[src/rtl/secded_uart_rx_pkg.sv]
// Shared definitions for the SECDED UART receiver: timing default, receiver
// states, extended Hamming (8,4) codeword layout and its encode/decode functions.
package secded_uart_rx_pkg;

  localparam int BIT_CYCLES_DEF = 434;

  // Codeword bit index = Hamming position - 1; p0 is the overall parity bit.
  localparam int C_P1 = 0;
  localparam int C_P2 = 1;
  localparam int C_D0 = 2;
  localparam int C_P4 = 3;
  localparam int C_D1 = 4;
  localparam int C_D2 = 5;
  localparam int C_D3 = 6;
  localparam int C_P0 = 7;

  typedef enum logic [1:0] {
    ST_IDLE,
    ST_START,
    ST_DATA,
    ST_STOP
  } rx_state_e;

  typedef struct packed {
    logic [3:0] data;
    logic       single_err;
    logic       double_err;
  } dec_t;

  function automatic logic [7:0] hamming_encode(input logic [3:0] d);
    logic [7:0] c;
    c       = '0;
    c[C_D0] = d[0];
    c[C_D1] = d[1];
    c[C_D2] = d[2];
    c[C_D3] = d[3];
    c[C_P1] = d[0] ^ d[1] ^ d[3];
    c[C_P2] = d[0] ^ d[2] ^ d[3];
    c[C_P4] = d[1] ^ d[2] ^ d[3];
    c[C_P0] = ^c[6:0];
    return c;
  endfunction

  function automatic dec_t hamming_decode(input logic [7:0] code);
    logic [7:0] c;
    logic [2:0] s;
    logic       p;
    dec_t       r;
    c    = code;
    s[0] = c[0] ^ c[2] ^ c[4] ^ c[6];
    s[1] = c[1] ^ c[2] ^ c[5] ^ c[6];
    s[2] = c[3] ^ c[4] ^ c[5] ^ c[6];
    p    = ^code;
    r    = '0;
    // Odd overall parity means one flipped bit; s=0 then points at p0 itself.
    if (p) begin
      r.single_err = 1'b1;
      if (s != 3'd0) c[s - 3'd1] = ~c[s - 3'd1];
    end else if (s != 3'd0) begin
      r.double_err = 1'b1;
    end
    r.data = {c[C_D3], c[C_D2], c[C_D1], c[C_D0]};
    return r;
  endfunction

endpackage

[src/rtl/secded_uart_rx_uart_rx.sv]
// 8N1 UART receiver: 2-flop synchronizer, start-bit glitch rejection,
// centre sampling of 8 data bits LSB first, stop-bit check.
module uart_rx
  import secded_uart_rx_pkg::*;
#(
  parameter int BIT_CYCLES = BIT_CYCLES_DEF
) (
  input  logic       clk,
  input  logic       rst_n,
  input  logic       i_rx_serial,
  output logic [7:0] o_data,
  output logic       o_valid,
  output logic       o_frame_err
);

  localparam int CW = $clog2(BIT_CYCLES);
  localparam logic [CW-1:0] HALF_LAST = CW'(BIT_CYCLES / 2 - 1);
  localparam logic [CW-1:0] FULL_LAST = CW'(BIT_CYCLES - 1);

  logic [1:0]    r_sync;
  logic          r_line_prev;
  rx_state_e     r_state;
  logic [CW-1:0] r_cnt;
  logic [2:0]    r_bit;
  logic [7:0]    r_shift;
  logic [7:0]    r_data;
  logic          r_valid;
  logic          r_ferr;

  logic          w_line;
  rx_state_e     w_state_nxt;
  logic [CW-1:0] w_cnt_nxt;
  logic [2:0]    w_bit_nxt;
  logic [7:0]    w_shift_nxt;
  logic [7:0]    w_data_nxt;
  logic          w_valid_nxt;
  logic          w_ferr_nxt;

  assign w_line = r_sync[1];

  // NOTE: every signal gets a default before the case so no path leaves one unassigned (no latches).
  always_comb begin
    w_state_nxt = r_state;
    w_cnt_nxt   = r_cnt;
    w_bit_nxt   = r_bit;
    w_shift_nxt = r_shift;
    w_data_nxt  = r_data;
    w_valid_nxt = 1'b0;
    w_ferr_nxt  = 1'b0;
    case (r_state)
      ST_IDLE: begin
        if (r_line_prev && !w_line) begin
          w_state_nxt = ST_START;
          w_cnt_nxt   = '0;
        end
      end
      ST_START: begin
        if (r_cnt == HALF_LAST) begin
          w_cnt_nxt   = '0;
          w_bit_nxt   = '0;
          w_state_nxt = w_line ? ST_IDLE : ST_DATA;
        end else begin
          w_cnt_nxt = r_cnt + CW'(1);
        end
      end
      ST_DATA: begin
        if (r_cnt == FULL_LAST) begin
          w_cnt_nxt   = '0;
          w_shift_nxt = {w_line, r_shift[7:1]};
          w_bit_nxt   = r_bit + 3'd1;
          if (r_bit == 3'd7) w_state_nxt = ST_STOP;
        end else begin
          w_cnt_nxt = r_cnt + CW'(1);
        end
      end
      ST_STOP: begin
        if (r_cnt == FULL_LAST) begin
          w_cnt_nxt   = '0;
          w_state_nxt = ST_IDLE;
          if (w_line) begin
            w_data_nxt  = r_shift;
            w_valid_nxt = 1'b1;
          end else begin
            w_ferr_nxt = 1'b1;
          end
        end else begin
          w_cnt_nxt = r_cnt + CW'(1);
        end
      end
      default: w_state_nxt = ST_IDLE;
    endcase
  end

  // NOTE: sequential state uses non-blocking assignments so all flops update together.
  always_ff @(posedge clk) begin
    if (!rst_n) begin
      r_sync      <= 2'b11;
      r_line_prev <= 1'b1;
      r_state     <= ST_IDLE;
      r_cnt       <= '0;
      r_bit       <= '0;
      r_shift     <= '0;
      r_data      <= '0;
      r_valid     <= 1'b0;
      r_ferr      <= 1'b0;
    end else begin
      r_sync      <= {r_sync[0], i_rx_serial};
      r_line_prev <= w_line;
      r_state     <= w_state_nxt;
      r_cnt       <= w_cnt_nxt;
      r_bit       <= w_bit_nxt;
      r_shift     <= w_shift_nxt;
      r_data      <= w_data_nxt;
      r_valid     <= w_valid_nxt;
      r_ferr      <= w_ferr_nxt;
    end
  end

  assign o_data      = r_data;
  assign o_valid     = r_valid;
  assign o_frame_err = r_ferr;

endmodule

[src/rtl/secded_uart_rx.sv]
// Top level: UART byte receiver feeding a combinational SECDED (8,4) decoder,
// plus the matching combinational encoder for the transmit side.
module secded_uart_rx
  import secded_uart_rx_pkg::*;
#(
  parameter int BIT_CYCLES = BIT_CYCLES_DEF
) (
  input  logic       clk,
  input  logic       rst_n,
  input  logic       rx_serial,
  input  logic [3:0] enc_data_in,
  output logic [7:0] enc_code_out,
  output logic [7:0] rx_data,
  output logic       rx_ready,
  output logic       frame_err,
  output logic [3:0] dec_data,
  output logic       single_error,
  output logic       double_error
);

  logic [7:0] w_rx_data;
  dec_t       w_dec;

  uart_rx #(
    .BIT_CYCLES(BIT_CYCLES)
  ) u_uart_rx (
    .clk        (clk),
    .rst_n      (rst_n),
    .i_rx_serial(rx_serial),
    .o_data     (w_rx_data),
    .o_valid    (rx_ready),
    .o_frame_err(frame_err)
  );

  assign w_dec        = hamming_decode(w_rx_data);
  assign rx_data      = w_rx_data;
  assign dec_data     = w_dec.data;
  assign single_error = w_dec.single_err;
  assign double_error = w_dec.double_err;
  assign enc_code_out = hamming_encode(enc_data_in);

endmodule

[config.mk]
export PLATFORM = ihp-sg13g2
export DESIGN_NAME = secded_uart_rx
export DESIGN_NICKNAME = d
export VERILOG_FILES = /design/src/rtl/secded_uart_rx_pkg.sv /design/src/rtl/secded_uart_rx_uart_rx.sv /design/src/rtl/secded_uart_rx.sv
export SDC_FILE = /design/constraint.sdc
export NUM_CORES = 1
export LEC_CHECK = 0
export ABC_AREA = 1
export BUFFER_PORTS_ARGS = -buffer_cell sg13g2_buf_2
export CAP_MARGIN = 20
export CORE_ASPECT_RATIO = 1.5
export CORE_UTILIZATION = 42
export DETAILED_ROUTE_END_ITERATION = 10
export GPL_ROUTABILITY_DRIVEN = 0
export PLACE_DENSITY = 0.66
export SLEW_MARGIN = 5
export SYNTH_ARGS = -nofsm -noshare
export SYNTH_HDL_FRONTEND = slang
export SYNTH_SLANG_ARGS = --single-unit
[constraint.sdc]
create_clock -name clk -period 2 [get_ports clk]
set_input_delay 0.2 -clock clk [delete_from_list [all_inputs] [get_ports clk]]
set_output_delay 0.2 -clock clk [all_outputs]
set_load 0.03 [all_outputs]
After elaboration in Yosys (flattened, before gate mapping)
Index checks and enable logic that the tools add are counted.
{"block": "word_totals", "n_memories": 0, "rom_bits": 0, "out_inout_bits": 24, "latch_bits": 0, "in_bits": 7, "ramBits": 0, "regBits": 35, "wordCells": 81}
{"block": "op_classes", "n_lt_le_gt_ge": 2, "n_mux": 26, "eq_ne": 11, "addsub": 3, "shifts": 0, "bitwise": 16, "n_mul": 0, "div": 0, "n_reduce_logical": 14}
{"operator": "2-to-1 mux 9 bit", "n": 3}
{"operator": "case mux 9 bit (3 select lines)", "n": 1}
{"operator": "XOR 1 bit", "n": 15}
{"operator": "2-to-1 mux 7 bit", "n": 2}
{"operator": "2-to-1 mux 2 bit", "n": 6}
{"operator": "inequality test 2 x 1 -> 1 bit, second input constant", "n": 5}
{"operator": "adder 9 x 1 -> 9 bit, second input constant", "n": 1}
{"operator": "== test 9 x 8 -> 1 bit, second input constant", "n": 1}
{"operator": "== test 9 bit, second input constant", "n": 1}
{"operator": "AND reduction 3 bit", "n": 3}
{"operator": "bitwise mux 8 bit", "n": 1}
{"operator": "case mux 2 bit (4 select lines)", "n": 1}
{"operator": "parity 8 bit", "n": 1}
{"operator": "2-to-1 mux 1 bit", "n": 7}
{"operator": "parity 7 bit", "n": 1}
{"operator": "2-to-1 mux 3 bit", "n": 2}
{"operator": "case mux 3 bit (2 select lines)", "n": 1}
{"operator": "AND reduction 5 bit", "n": 1}
{"operator": "== test 2 bit, second input constant", "n": 2}
{"operator": "< comparator 3 x 4 -> 1 bit, second input constant", "n": 1}
{"operator": "adder 3 x 1 -> 3 bit, second input constant", "n": 1}
{"operator": "binary-select mux 1 bit (select 3 bit)", "n": 1}
{"operator": "demux 1 bit (select 3 bit)", "n": 1}
{"operator": "== test 3 bit, second input constant", "n": 1}
{"operator": "other kinds (11)", "n": 12}

Depth between registers and ports, before layout
Gate-level depths: netlist of run 1.
{"block": "logic_depth", "word_depth": 11, "mapped_depth": 12, "mapped_depth_nobuf": 11}

Modules after synthesis
Synthesis of run 1 repeated with hierarchy kept, for this count alone.
{"block": "hier_totals", "cells_unflattened": 264, "area_unflattened_um2": 3808.4}
{"mod": "uart_rx", "area_per_inst_um2": 2997.4, "cells_per_inst": 183, "n_inst": 1}
{"mod": "secded_uart_rx", "area_per_inst_um2": 811.0, "cells_per_inst": 81, "n_inst": 1}

Least setup slack after synthesis of run 1
OpenSTA, ideal clock, no wires.
{"block": "synth_timing", "kind": "reg2out", "start": "register u_uart_rx.r_data[4] (netlist: u_uart_rx.o_data[4])", "end": "output port dec_data[2]", "arrival_time_ns": 1.397, "stages_incl_launch_ff": 7, "n_path_buf": 0, "setup_slack_ns": 0.403, "path_cell_list": "dfrbpq_1 -> xnor2_1 -> xnor2_1 -> xnor2_1 -> and3_1 -> nand2b_1 -> nand2_1"}
{"block": "synth_between", "elab_chain_len": 11, "word_cells_on_any_way": 19, "cone_classes": "add/sub: 1; order compare: 2; mux: 7; bitwise: 6; reduce/logical: 3"}
{"item": "from (decl)", "line": "secded_uart_rx_uart_rx.sv:26", "text": "logic [7:0] r_data;"}
{"item": "from (signal assigned)", "line": "secded_uart_rx_uart_rx.sv:113", "text": "r_data <= w_data_nxt;"}
{"item": "XOR 1 bit (3 in a row)", "line": "secded_uart_rx_pkg.sv:52", "text": "s[2] = c[3] ^ c[4] ^ c[5] ^ c[6];"}
{"item": "subtractor 3 x 1 -> 3 bit", "line": "secded_uart_rx_pkg.sv:58", "text": "if (s != 3'd0) c[s - 3'd1] = ~c[s - 3'd1];"}
{"item": "< comparator 3 x 4 -> 1 bit (implied by the code) / >= comparator 3 x 1 -> 1 bit (equally long branches)", "line": "secded_uart_rx_pkg.sv:58"}
{"item": "logical AND 1 bit (implied by the code)", "line": "secded_uart_rx_pkg.sv:58"}
{"item": "2-to-1 mux 1 bit (implied by the code)", "line": "secded_uart_rx_pkg.sv:58"}
{"item": "demux 1 bit (select 3 bit)", "line": "secded_uart_rx_pkg.sv:58"}
{"item": "bitwise mux 8 bit", "line": "secded_uart_rx_pkg.sv:58"}
{"item": "2-to-1 mux 7 bit", "line": "secded_uart_rx_pkg.sv:58"}
{"item": "2-to-1 mux 7 bit *", "line": "secded_uart_rx_pkg.sv:56", "text": "if (p) begin"}
{"item": "to (decl)", "line": "secded_uart_rx.sv:16", "text": "output logic [3:0] dec_data,"}
Every way passes the cells marked *; elsewhere a longest branch is shown, timed or not. The select of a mux whose other input is x is not followed.

Final worst setup path of run 1
{"block": "layout_timing", "start": "register u_uart_rx.r_data[6] (netlist: u_uart_rx.o_data[6])", "end": "output port dec_data[1]"}
{"block": "layout_between", "elab_chain_len": 9, "word_cells_on_any_way": 17, "cone_classes": "add/sub: 1; order compare: 2; mux: 7; bitwise: 4; reduce/logical: 3"}
{"item": "XOR 1 bit, on equally long branches", "line": "secded_uart_rx_pkg.sv:50, secded_uart_rx_pkg.sv:51, secded_uart_rx_pkg.sv:52"}
{"item": "subtractor 3 x 1 -> 3 bit", "line": "secded_uart_rx_pkg.sv:58"}
{"item": "< comparator 3 x 4 -> 1 bit (implied by the code) / >= comparator 3 x 1 -> 1 bit (equally long branches)", "line": "secded_uart_rx_pkg.sv:58"}
{"item": "logical AND 1 bit (implied by the code)", "line": "secded_uart_rx_pkg.sv:58"}
{"item": "2-to-1 mux 1 bit (implied by the code)", "line": "secded_uart_rx_pkg.sv:58"}
{"item": "demux 1 bit (select 3 bit)", "line": "secded_uart_rx_pkg.sv:58"}
{"item": "bitwise mux 8 bit", "line": "secded_uart_rx_pkg.sv:58"}
{"item": "2-to-1 mux 7 bit", "line": "secded_uart_rx_pkg.sv:58"}
{"item": "2-to-1 mux 7 bit *", "line": "secded_uart_rx_pkg.sv:56"}
Marks and branches as above.

==> results of run 1 <==
[cell families after synthesis]
family                 after synthesis  synth area share
AO/OA/AOI/OAI                       52             0.130
XOR/XNOR                            23            0.0886
buffers and inverters               46            0.0847
flip-flops                          35             0.455
other                                1           0.00193
AND/OR/NAND/NOR                    102             0.239
[final cells by class]
type | count | area [um2] | area share
multi-input cells | 177 | 1730 | 0.389
flip-flops and latches | 35 | 1710 | 0.387
repair buffers | 45 | 385 | 0.0867
tie cells | 35 | 254 | 0.0573
inverters | 35 | 198 | 0.0446
clock buffers | 9 | 131 | 0.0294
clock inverters | 5 | 27.2 | 0.00613
[flip-flops by register name, summed over array words and instances (netlist names)]
| register | cells |
|---|---|
| u_uart_rx.o_data | 8 |
| u_uart_rx.o_frame_err | 1 |
| u_uart_rx.o_valid | 1 |
| u_uart_rx.r_bit | 3 |
| u_uart_rx.r_cnt | 9 |
| u_uart_rx.r_line_prev | 1 |
| u_uart_rx.r_shift | 8 |
| u_uart_rx.r_state | 2 |
| u_uart_rx.r_sync | 2 |
[cells in the final DEF, fill, tap and decap left out, types with 3 or more instances in the layout]
master,netlist,routed
buf_2,1,32
buf_1,7,13
inv_1,33,38
nand2_1,33,33
xnor2_1,20,20
nor2b_1,7,7
xor2_1,3,3
a21oi_1,26,26
nor2_1,13,13
nand2_2,6,6
tiehi,1,35
and3_1,3,3
nand2b_1,7,7
buf_4,1,9
nand3_1,16,16
o21ai_1,21,21
dfrbpq_1,35,35
nand4_1,3,3
nor3_1,7,7
[final timing paths]
| check | endpoint | slack, ps | cells past startpoint |
|---|---|---|---|
| worst max-delay path | dec_data[1] | 200 | 9 |
| worst min-delay path | u_uart_rx.r_sync[0]$_SDFF_PN1_ | 140 | 2 |
| worst max register to register | u_uart_rx.o_data[2]$_SDFFE_PN0P_ | 560 | 10 |
| worst min register to register | u_uart_rx.r_sync[1]$_SDFF_PN1_ | 270 | 1 |
[Yosys cell counts (all sizes together)]
cell type and number:
nand2 39, dfrbpq 35, inv 35, a21oi 27, o21ai 21, xnor2 20
nand3 16, nor2 15, buf 11, nor3 9, nand2b 7, nor2b 7
and3 3, nand4 3, xor2 3, a221oi 2, a22oi 2, nor4 2
and2 1, tiehi 1
[stage by stage]
| stage | util | setup WS [ps] | total power, mW |
|---|---|---|---|
| 2_1_floorplan | - | 403 | 1.05 |
| 3_3_place_gp | 0.487 | 437 | 1.08 |
| 3_5_place_dp | 0.487 | 428 | 1.08 |
| 4_1_cts | 0.505 | 167 | 1.42 |
| 5_1_grt | 0.509 | 10.4 | 1.46 |
| 6_report | 0.509 | 205 | 1.41 |
[repair_timing]
action / in CTS / in global routing
setup endpoints to repair: 0 / 2
hold buffers: 0 / 0
setup buffers: 0 / 5
[power breakdown]
group / switching [mW] / total (mW) / internal [mW]
combinational: 0.0779 / 0.111 / 0.0331
clock: 0.165 / 0.337 / 0.172
sequential: 0.00482 / 0.958 / 0.954
total: 0.247 / 1.41 / 1.16
[routing by layer]
metal | up-vias | GRT usage | share of wire
Metal5 | - | 0 | 0.00064
Metal1 | 992 | - | -
Metal2 | 755 | 0.167 | 0.62
Metal4 | 2 | 0 | 0.031
Metal3 | 40 | 0.0694 | 0.35
==> key figures, run 1 <==
Status
  • Status: complete, no violations

Power
  • Pwr Density: 317 nW/um2
  • Peak supply drop: 3.19 mV
  • Static leakage: 279 nW

GRT
  • Global-route wire length before repair: 10300 um
  • Global Route Usage Sum: 0.0559
  • Initial antenna violation count: 0
  • Vias in the first global route: 1715
  • GRT Residual Overflow: 0
  • Largest net degree at the start of global routing: 9

Route
  • Metal4 wire len: 197 um
  • Antenna viol nets, final: 0
  • DRC viols: 0
  • Iteration-0 DRC Markers: 116
  • Wire length on Metal3: 2180 um
  • First-pass DRT Iterations: 4
  • WL/cell: 18.4 um
  • Via density: 5.25
  • Detailed-route via count: 1789
  • Routed wire length: 6280 um
  • Metal2 WL: 3900 um

Min path
  • Hold path start: rx_serial
  • Worst Hold Class: in -> reg

Logic synthesis
  • Yosys top cell by area: dfrbpq_1
  • Post-synthesis register bit count: 35
  • Synth Instances: 259
  • Syn Area/Cell: 14.6 um2
  • Register area share after synthesis: 0.455
  • Yosys warnings: 1
  • Synth top area cells: dfrbpq_1, xnor2_1, nand2_1
  • Share of the synthesized area in the top cell type: 0.455
  • Cell Area, Synth: 3770 um2
  • Yosys cell types: 30

Floorplanning
  • Die Wd: 112 um
  • Die Ht: 151 um
  • I/O pins: 31
  • N_taps: 0
  • Die Area: 17000 um2
  • Std-Cell Rows: 30
  • Initial Util: 0.433
  • Core area: 8710 um2

Timing
  • WHS: 140 ps
  • Setup-failing EPs final: 0
  • Max-slew headroom: 0.868
  • Fin crit share: 0.898
  • Maximum clock frequency: 557 MHz
  • Setup tns final: 0 ps
  • Clk_skew: 3.23 ps
  • Unrepaired setup endpoints after global routing: false
  • Pins over their fanout limit: 0
  • Min Tclk post-route: 1800 ps
  • Max-slew violations: 0
  • Slew @ Worst Pin: 331 ps
  • Final Hold Viols: 0

Setup path
  • CP required: 1800 ps
  • Crit path kind: reg -> out
  • Critical path startpoint category: flip-flop
  • Setup crit start: u_uart_rx.o_data[6]$_SDFFE_PN0P_
  • Max FO, Critical Path: 6
  • Delay-heaviest family, CP: XOR/XNOR gates
  • CP max stage delay: 240 ps
  • Slowest CP cell: xnor2_1
  • Cell mode on critical path: xnor2_1
  • Crit. End Element: output pin
  • CP Cell Sequence: buf_1 > xor2_1 > xnor2_1 > xnor2_1 > nand4_1 > inv_1 > nand3_1 > nand2_1 > buf_2
  • Buf/Inv on CP: 3
  • Worst path arrival time: 1600 ps
  • Reg2reg start: u_uart_rx.r_cnt[4]$_SDFFE_PN0P_

Clock network
  • CTS Buf Count: 9
  • H-tree depth: 3
  • CTS tree: done
  • Num Clock Sinks: 35
  • CTS root buffer: buf_4
  • Skew-Pair Late Insertion Delay: 220 ps
  • Bufs on Longest Clock Path: 2
  • Worst-path clk slew: 40 ps
  • Gates resized, CTS repair: 0

Layout
  • Post-route cell area: 4440 um2
  • Fillcell total: 550
  • # diodes: 0
  • Area delta synth->final: 17.7%
  • Nets: 345
  • Layout cell share with drive strength beyond 1: 0.161
  • Non-Filler Instances: 341

Placed design
  • Inst Count DP: 322
  • Port Buffers: 30
  • Detail Placement HPWL: 4920 um
  • Dpl cell area: 4240 um2

Run
  • Max-Cap Viols: 0
(Power assumes the default switching activity.)
==> inputs of run 2 (changes only) <==
==> constraint.sdc (replaced) <==
create_clock -name clk -period 2.2 [get_ports clk]
set_input_delay 0.22 -clock clk [delete_from_list [all_inputs] [get_ports clk]]
set_output_delay 0.22 -clock clk [all_outputs]
set_load 0.03 [all_outputs]
==> run 2 against run 1 <==
  * Sequential share of layout area is 0.42 points higher
  * Worst setup slack improved by 170 ps
  * Clock skew decreased by 0.91 ps
  * Clock-buffer cell count is the same
  * Core utilization shrank 0.54 points
  * Via count is 1.5% lower
  * Power shrank 9.3%
  * Clock power is 9.8% lower
  * Sequential power down 9.0%
==> key figures, run 2 (synthesized netlist as in run 1, its figures left out) <==
Status
  • Status: complete, no violations (unchanged)

Route
  • WL/cell: 18.1 um (was 18.4 um)
  • Detailed-route via count: 1762 (was 1789)
  • Via density: 5.26 (was 5.25)
  • First-pass DRT Iterations: 4 (unchanged)
  • Antenna viol nets, final: 0 (unchanged)
  • Iteration-0 DRC Markers: 85 (was 116)
  • DRC viols: 0 (unchanged)
  • Routed wire length: 6070 um (was 6280 um)

Timing
  • Setup tns final: 0 ps (unchanged)
  • Setup-failing EPs final: 0 (unchanged)
  • Unrepaired setup endpoints after global routing: false (unchanged)
  • Final Hold Viols: 0 (unchanged)
  • Fin crit share: 0.830
  • Pins over their fanout limit: 0 (unchanged)
  • Max-slew violations: 0 (unchanged)
  • Maximum clock frequency: 547 MHz
  • Max-slew headroom: 0.850 (was 0.868)
  • WHS: 161 ps (was 140 ps)
  • Min Tclk post-route: 1830 ps
  • Clk_skew: 2.33 ps (was 3.23 ps)
  • Slew @ Worst Pin: 377 ps (was 331 ps)

Clock network
  • CTS root buffer: buf_4 (unchanged)
  • Skew-Pair Late Insertion Delay: 220 ps (about the same)
  • Post-CTS Hold Fix Bufs: 0 (unchanged)
  • Worst-path clk slew: 40 ps (about the same)
  • Bufs on Longest Clock Path: 2 (unchanged)
  • CTS tree: done (unchanged)
  • Gates resized, CTS repair: 0 (unchanged)
  • Post-CTS setup buffers: 0 (unchanged)
  • Num Clock Sinks: 35 (unchanged)
  • CTS Buf Count: 9 (unchanged)
  • H-tree depth: 3 (unchanged)

Setup path
  • Setup crit start: u_uart_rx.o_data[6]$_SDFFE_PN0P_ (unchanged)
  • CP Cell Sequence: buf_1 > xor2_1 > xnor2_1 > inv_1 > nand3_1 > a21oi_1 > nor2_2 > nand3_1 > nand2_1 > buf_2 (was buf_1 > xor2_1 > xnor2_1 > xnor2_1 > nand4_1 > inv_1 > nand3_1 > nand2_1 > buf_2)
  • Worst path arrival time: 1610 ps (was 1600 ps)
  • Crit. End Element: output pin (unchanged)
  • Critical path startpoint category: flip-flop (unchanged)
  • Reg2reg start: u_uart_rx.r_cnt[4]$_SDFFE_PN0P_ (unchanged)
  • Crit path kind: reg -> out (unchanged)
  • Cell mode on critical path: nand3_1 (was xnor2_1)
  • CP required: 1980 ps (was 1800 ps)
  • CP max stage delay: 220 ps (was 240 ps)
  • Slowest CP cell: xnor2_1 (unchanged)
  • Max FO, Critical Path: 6 (unchanged)

GRT
  • Global Route Usage Sum: 0.0554 (was 0.0559)
  • Largest net degree at the start of global routing: 9 (unchanged)
  • Initial antenna violation count: 0 (unchanged)
  • Global-route wire length before repair: 10300 um (about the same)
  • Vias in the first global route: 1773 (was 1715)
  • GRT Residual Overflow: 0 (unchanged)

Power
  • Clock group share of total power: 0.238 (was 0.240)
  • Logic pwr share: 0.079 (about the same)
  • Sequential power share: 0.683 (was 0.681)
  • Static leakage: 282 nW (was 279 nW)
  • Internal power: 1.05 mW (was 1.16 mW)
  • Peak supply drop: 2.35 mV (was 3.19 mV)
  • Pwr Density: 291 nW/um2 (was 317 nW/um2)
  • Sw Ratio: 0.174 (was 0.176)
  • P_sw: 222 uW (was 247 uW)

Layout
  • # diodes: 0 (unchanged)
  • Area delta synth->final: 16.5% (was 17.7%)
  • Nets: 339 (was 345)
  • Most common cell after layout, fill and taps aside: inv_1 (unchanged)
  • Commonest cells after routing, fill and taps aside: inv_1, dfrbpq_1, tiehi, nand2_1, buf_2 (unchanged)
  • Max reg flops: 9 (unchanged)
  • Largest Register: u_uart_rx.r_cnt (unchanged)
  • Layout cell share with drive strength beyond 1: 0.158 (was 0.161)

Floorplanning
  • Die Ht: 151 um (unchanged)
  • N_taps: 0 (unchanged)
  • Initial Util: 0.433 (unchanged)
  • I/O pins: 31 (unchanged)
  • Core area: 8710 um2 (unchanged)
  • Std-Cell Rows: 30 (unchanged)
  • Die Wd: 112 um (unchanged)
  • Die Area: 17000 um2 (unchanged)

Min path
  • Worst Hold Class: in -> reg (unchanged)
  • Hold path start: rx_serial (unchanged)

Run
  • Max-Cap Viols: 0 (unchanged)

Placed design
  • Detail Placement HPWL: 4860 um (was 4920 um)
  • Port Buffers: 30 (unchanged)
## run 2: changes by cell type in the layout (fill, tap and decap cells not counted), sizes merged
cell,change
buf,-6
## run 2: power by group through the flow
stage	Sequential (mW)	Combinational (mW)	Clock, mW
6_report	0.872	0.100	0.304
2_1_floorplan	0.880	0.0712	0
4_1_cts	0.871	0.101	0.313
3_5_place_dp	0.881	0.100	0
3_3_place_gp	0.881	0.100	0
5_1_grt	0.872	0.111	0.339
## run 2: per-layer routing
metal,global-route usage,wire length (um),vias to the layer above
Metal3,0.0709,2170,8
Metal4,0.00173,55,0
Metal5,0,0,-
Metal1,-,-,980
Metal2,0.161,3840,774
## run 2: through the flow
| step | util | instances | cell area, um2 | setup slack [ps] | total power, mW |
|---|---|---|---|---|---|
| finish | 0.504 | 335 | 4390 | 373 | 1.28 |
| global route | 0.504 | 335 | 4390 | 170 | 1.32 |
| CTS | 0.504 | 335 | 4390 | 362 | 1.28 |
| detailed placement | 0.486 | 321 | 4230 | 612 | 0.982 |
| global placement | 0.486 | 321 | 4230 | 602 | 0.981 |
| floorplan | - | 293 | 4020 | 583 | 0.951 |
## run 2: layout make-up
type,instances,area (um2)
fill,540,4320
multi-input combinational,177,1730
sequential,35,1710
timing repair buffer,39,337
tie,35,254
inverter,35,198
clock buffer,9,131
clock inverter,5,27.2
## run 2: path summary, 6_finish.rpt
kind	slack [ps]	cells past startpoint	endpoint
worst min-delay path	160	2	u_uart_rx.r_sync[0]$_SDFF_PN1_
worst max register to register	750	10	u_uart_rx.o_data[2]$_SDFFE_PN0P_
worst max-delay path	370	10	dec_data[3]
worst min register to register	270	1	u_uart_rx.r_sync[1]$_SDFF_PN1_
## run 2: worst max-delay path: cells and delay by family, from the launching register on
kind | cells | cell delay (ps)
AO/OA/AOI/OAI | 1 | 90
XOR/XNOR | 2 | 370
flip-flops | 1 | 210
AND/OR/NAND/NOR | 4 | 320
buffers and inverters | 3 | 390
==> inputs of run 3 (changes only) <==
--- a/config.mk
+++ b/config.mk
@@ -12,7 +12,7 @@
 export CORE_UTILIZATION = 42
 export DETAILED_ROUTE_END_ITERATION = 10
 export GPL_ROUTABILITY_DRIVEN = 0
-export PLACE_DENSITY = 0.66
+export PLACE_DENSITY = 0.68
 export SLEW_MARGIN = 5
 export SYNTH_ARGS = -nofsm -noshare
 export SYNTH_HDL_FRONTEND = slang
==> constraint.sdc (replaced) <==
create_clock -name clk -period 1.5 [get_ports clk]
set_input_delay 0.15 -clock clk [delete_from_list [all_inputs] [get_ports clk]]
set_output_delay 0.15 -clock clk [all_outputs]
set_load 0.03 [all_outputs]
==> run 3 against run 2 <==
  * The flow now finishes with violations (setup timing)
  * Flip-flop and latch count unchanged
  * Combinational power is 47% higher
  * Via count increased by 3.7%
  * First-iteration DRC count is 20% higher
  * Wire length up 8.4%
  * Die area did not move
  * Power up 48%
  * Core utilization rose by 3.0 points
  * Worst setup slack worse by 470 ps
  * Final cell count increased by 6.0%
  * Critical path depth did not move
  * Worst hold slack got worse by 71 ps
  * Critical path type unchanged
  * Critical endpoint is now dec_data[0]
==> key figures, run 3 (synthesized netlist as in run 1, its figures left out) <==
Status
  • Status: finished, violations left (was complete, no violations)
  • Failing checks: setup timing

Floorplanning
  • N_taps: 0 (unchanged)
  • Initial Util: 0.433 (unchanged)
  • I/O pins: 31 (unchanged)
  • Core area: 8710 um2 (unchanged)
  • Die Area: 17000 um2 (unchanged)
  • Std-Cell Rows: 30 (unchanged)
  • Die Ht: 151 um (unchanged)
  • Die Wd: 112 um (unchanged)

Timing
  • Unrepaired setup endpoints after global routing: true (was false)
  • Maximum clock frequency: 626 MHz
  • Final worst setup slack: -97.1 ps (was 373 ps)
  • Final Hold Viols: 0 (unchanged)
  • Clk_skew: 6.18 ps (was 2.33 ps)
  • Slew @ Worst Pin: 243 ps (was 377 ps)
  • WHS: 90.0 ps (was 161 ps)
  • Pins over their fanout limit: 0 (unchanged)
  • Max-slew headroom: 0.903 (was 0.850)
  • Max-slew violations: 0 (unchanged)
  • Setup-failing EPs final: 4 (was 0)
  • Min Tclk post-route: 1600 ps
  • Fin crit share: 1.06

Layout
  • Largest Register: u_uart_rx.r_cnt (unchanged)
  • Non-Filler Instances: 355 (was 335)
  • Max reg flops: 9 (unchanged)
  • Nets: 357 (was 339)
  • Most common cell after layout, fill and taps aside: inv_1 (unchanged)
  • Post-route cell area: 4650 um2 (was 4390 um2)
  • # diodes: 0 (unchanged)
  • Area delta synth->final: 23.5% (was 16.5%)
  • Commonest cells after routing, fill and taps aside: inv_1, tiehi, dfrbpq_1, buf_2, buf_1 (was inv_1, dfrbpq_1, tiehi, nand2_1, buf_2)
  • Layout cell share with drive strength beyond 1: 0.203 (was 0.158)

Route
  • Routed wire length: 6580 um (was 6070 um)
  • Detailed-route via count: 1828 (was 1762)
  • First-pass DRT Iterations: 4 (unchanged)
  • Antenna viol nets, final: 0 (unchanged)
  • Iteration-0 DRC Markers: 102 (was 85)
  • WL/cell: 18.5 um (was 18.1 um)
  • DRC viols: 0 (unchanged)
  • Via density: 5.15 (was 5.26)

Clock network
  • CTS tree: done (unchanged)
  • Worst-path clk slew: 40 ps (about the same)
  • Bufs on Longest Clock Path: 2 (unchanged)
  • Num Clock Sinks: 35 (unchanged)
  • CTS root buffer: buf_4 (unchanged)
  • Skew-Pair Late Insertion Delay: 220 ps (about the same)
  • H-tree depth: 3 (unchanged)
  • CTS Buf Count: 9 (unchanged)
  • Post-CTS Hold Fix Bufs: 0 (unchanged)

Setup path
  • Flop2flop setup slack: 230 ps (was 750 ps)
  • R2r worst-path depth: 9 (was 10)
  • Reg2reg start: u_uart_rx.r_cnt[4]$_SDFFE_PN0P_ (unchanged)
  • R2R Path End: u_uart_rx.o_data[1]$_SDFFE_PN0P_ (was u_uart_rx.o_data[2]$_SDFFE_PN0P_)
  • Max FO, Critical Path: 4 (was 6)
  • Critical path startpoint category: flip-flop (unchanged)
  • Crit. End Element: output pin (unchanged)
  • Worst path arrival time: 1450 ps (was 1610 ps)
  • CP required: 1350 ps (was 1980 ps)
  • Crit path kind: reg -> out (unchanged)

GRT
  • Largest net degree at the start of global routing: 9 (unchanged)
  • Vias in the first global route: 1792 (was 1773)
  • GRT Residual Overflow: 0 (unchanged)
  • Initial antenna violation count: 0 (unchanged)
  • Global Route Usage Sum: 0.0578 (was 0.0554)
  • Global-route wire length before repair: 10700 um (was 10300 um)

Min path
  • Hold path start: rx_serial (unchanged)
  • Hold Path End: u_uart_rx.r_sync[0]$_SDFF_PN1_ (unchanged)
  • Worst Hold Class: in -> reg (unchanged)
  • WHS Path Cells: 2 (unchanged)

Placed design
  • Inst Count DP: 326 (was 321)
  • Dpl cell area: 4290 um2 (was 4230 um2)
  • Detail Placement HPWL: 5110 um (was 4860 um)
  • Port Buffers: 30 (unchanged)

Run
  • Max-Cap Viols: 0 (unchanged)

Power
  • Peak supply drop: 7.91 mV (was 2.35 mV)
  • Pwr Density: 407 nW/um2 (was 291 nW/um2)
  • Static leakage: 270 nW (was 282 nW)
  • Tot Pwr: 1.89 mW (was 1.28 mW)
-- run 3: cell count changes in the layout (fill, tap and decap cells not counted), moves of 4 or more --
cell | previous run | this run
buf_8 | 0 | 4
nand2_1 | 33 | 25
dfrbpq_1 | 35 | 30
buf_1 | 9 | 26
dfrbpq_2 | 0 | 5
nand2_2 | 6 | 14
-- run 3: repair_timing --
item                                    CTS  global route
pin swaps                                14            10
endpoints found under the setup margin    4             5
endpoints found under the hold margin     0             0
setup buffers                            12             3
gates resized for setup                  12             7
-- run 3: power breakdown --
part           internal [mW]  switching, mW
clock network          0.245          0.222
registers               1.27        0.00667
logic                 0.0437          0.103
-- run 3: worst max-delay path: stages, from the launching register on --
cell	delay, ps
dfrbpq_1	230
xnor2_1	130
xnor2_1	180
buf_2	130
buf_1	90
a21oi_2	90
nor2_2	70
nand2_2	80
nand3_1	60
nand2_1	80
buf_8	100
-- run 3: through the flow --
stage	util	setup WS (ps)	TNS, ps
after floorplan	-	13.9	0
after global placement	0.493	67.5	0
after detailed placement	0.493	44.5	0
after CTS	0.530	-69.3	-244
after global routing	0.534	-184	-751
final	0.534	-97.1	-291
-- run 3: cell type report --
type                       instances  area, um2
clock buffer                      11        145
clock inverter                     5       27.2
fill                             532       4060
inverter                          35        200
multi-input combinational        177       1770
sequential                        35       1720
tie                               35        254
timing repair buffer              57        537
-- run 3: worst max-delay path by stage --
stage	from	slack, ps	depth (start not counted)	to
after detailed placement	u_uart_rx.o_data[0]$_SDFFE_PN0P_	40	11	dec_data[2]
after global placement	u_uart_rx.o_data[0]$_SDFFE_PN0P_	70	11	dec_data[3]
after CTS	u_uart_rx.o_data[2]$_SDFFE_PN0P_	-70	11	dec_data[3]
final	u_uart_rx.o_data[1]$_SDFFE_PN0P_	-100	10	dec_data[0]
after floorplan	u_uart_rx.o_data[0]$_SDFFE_PN0P_	10	7	dec_data[1]
after global routing	u_uart_rx.o_data[2]$_SDFFE_PN0P_	-180	11	dec_data[0]
-- run 3: metal layers --
metal	track usage	wire length, um	vias up	part of all wire
Metal1	-	-	1024	-
Metal3	0.0675	2170	45	0.33
Metal5	0	0	-	0
Metal4	0.00144	318	0	0.048
Metal2	0.178	4090	759	0.62
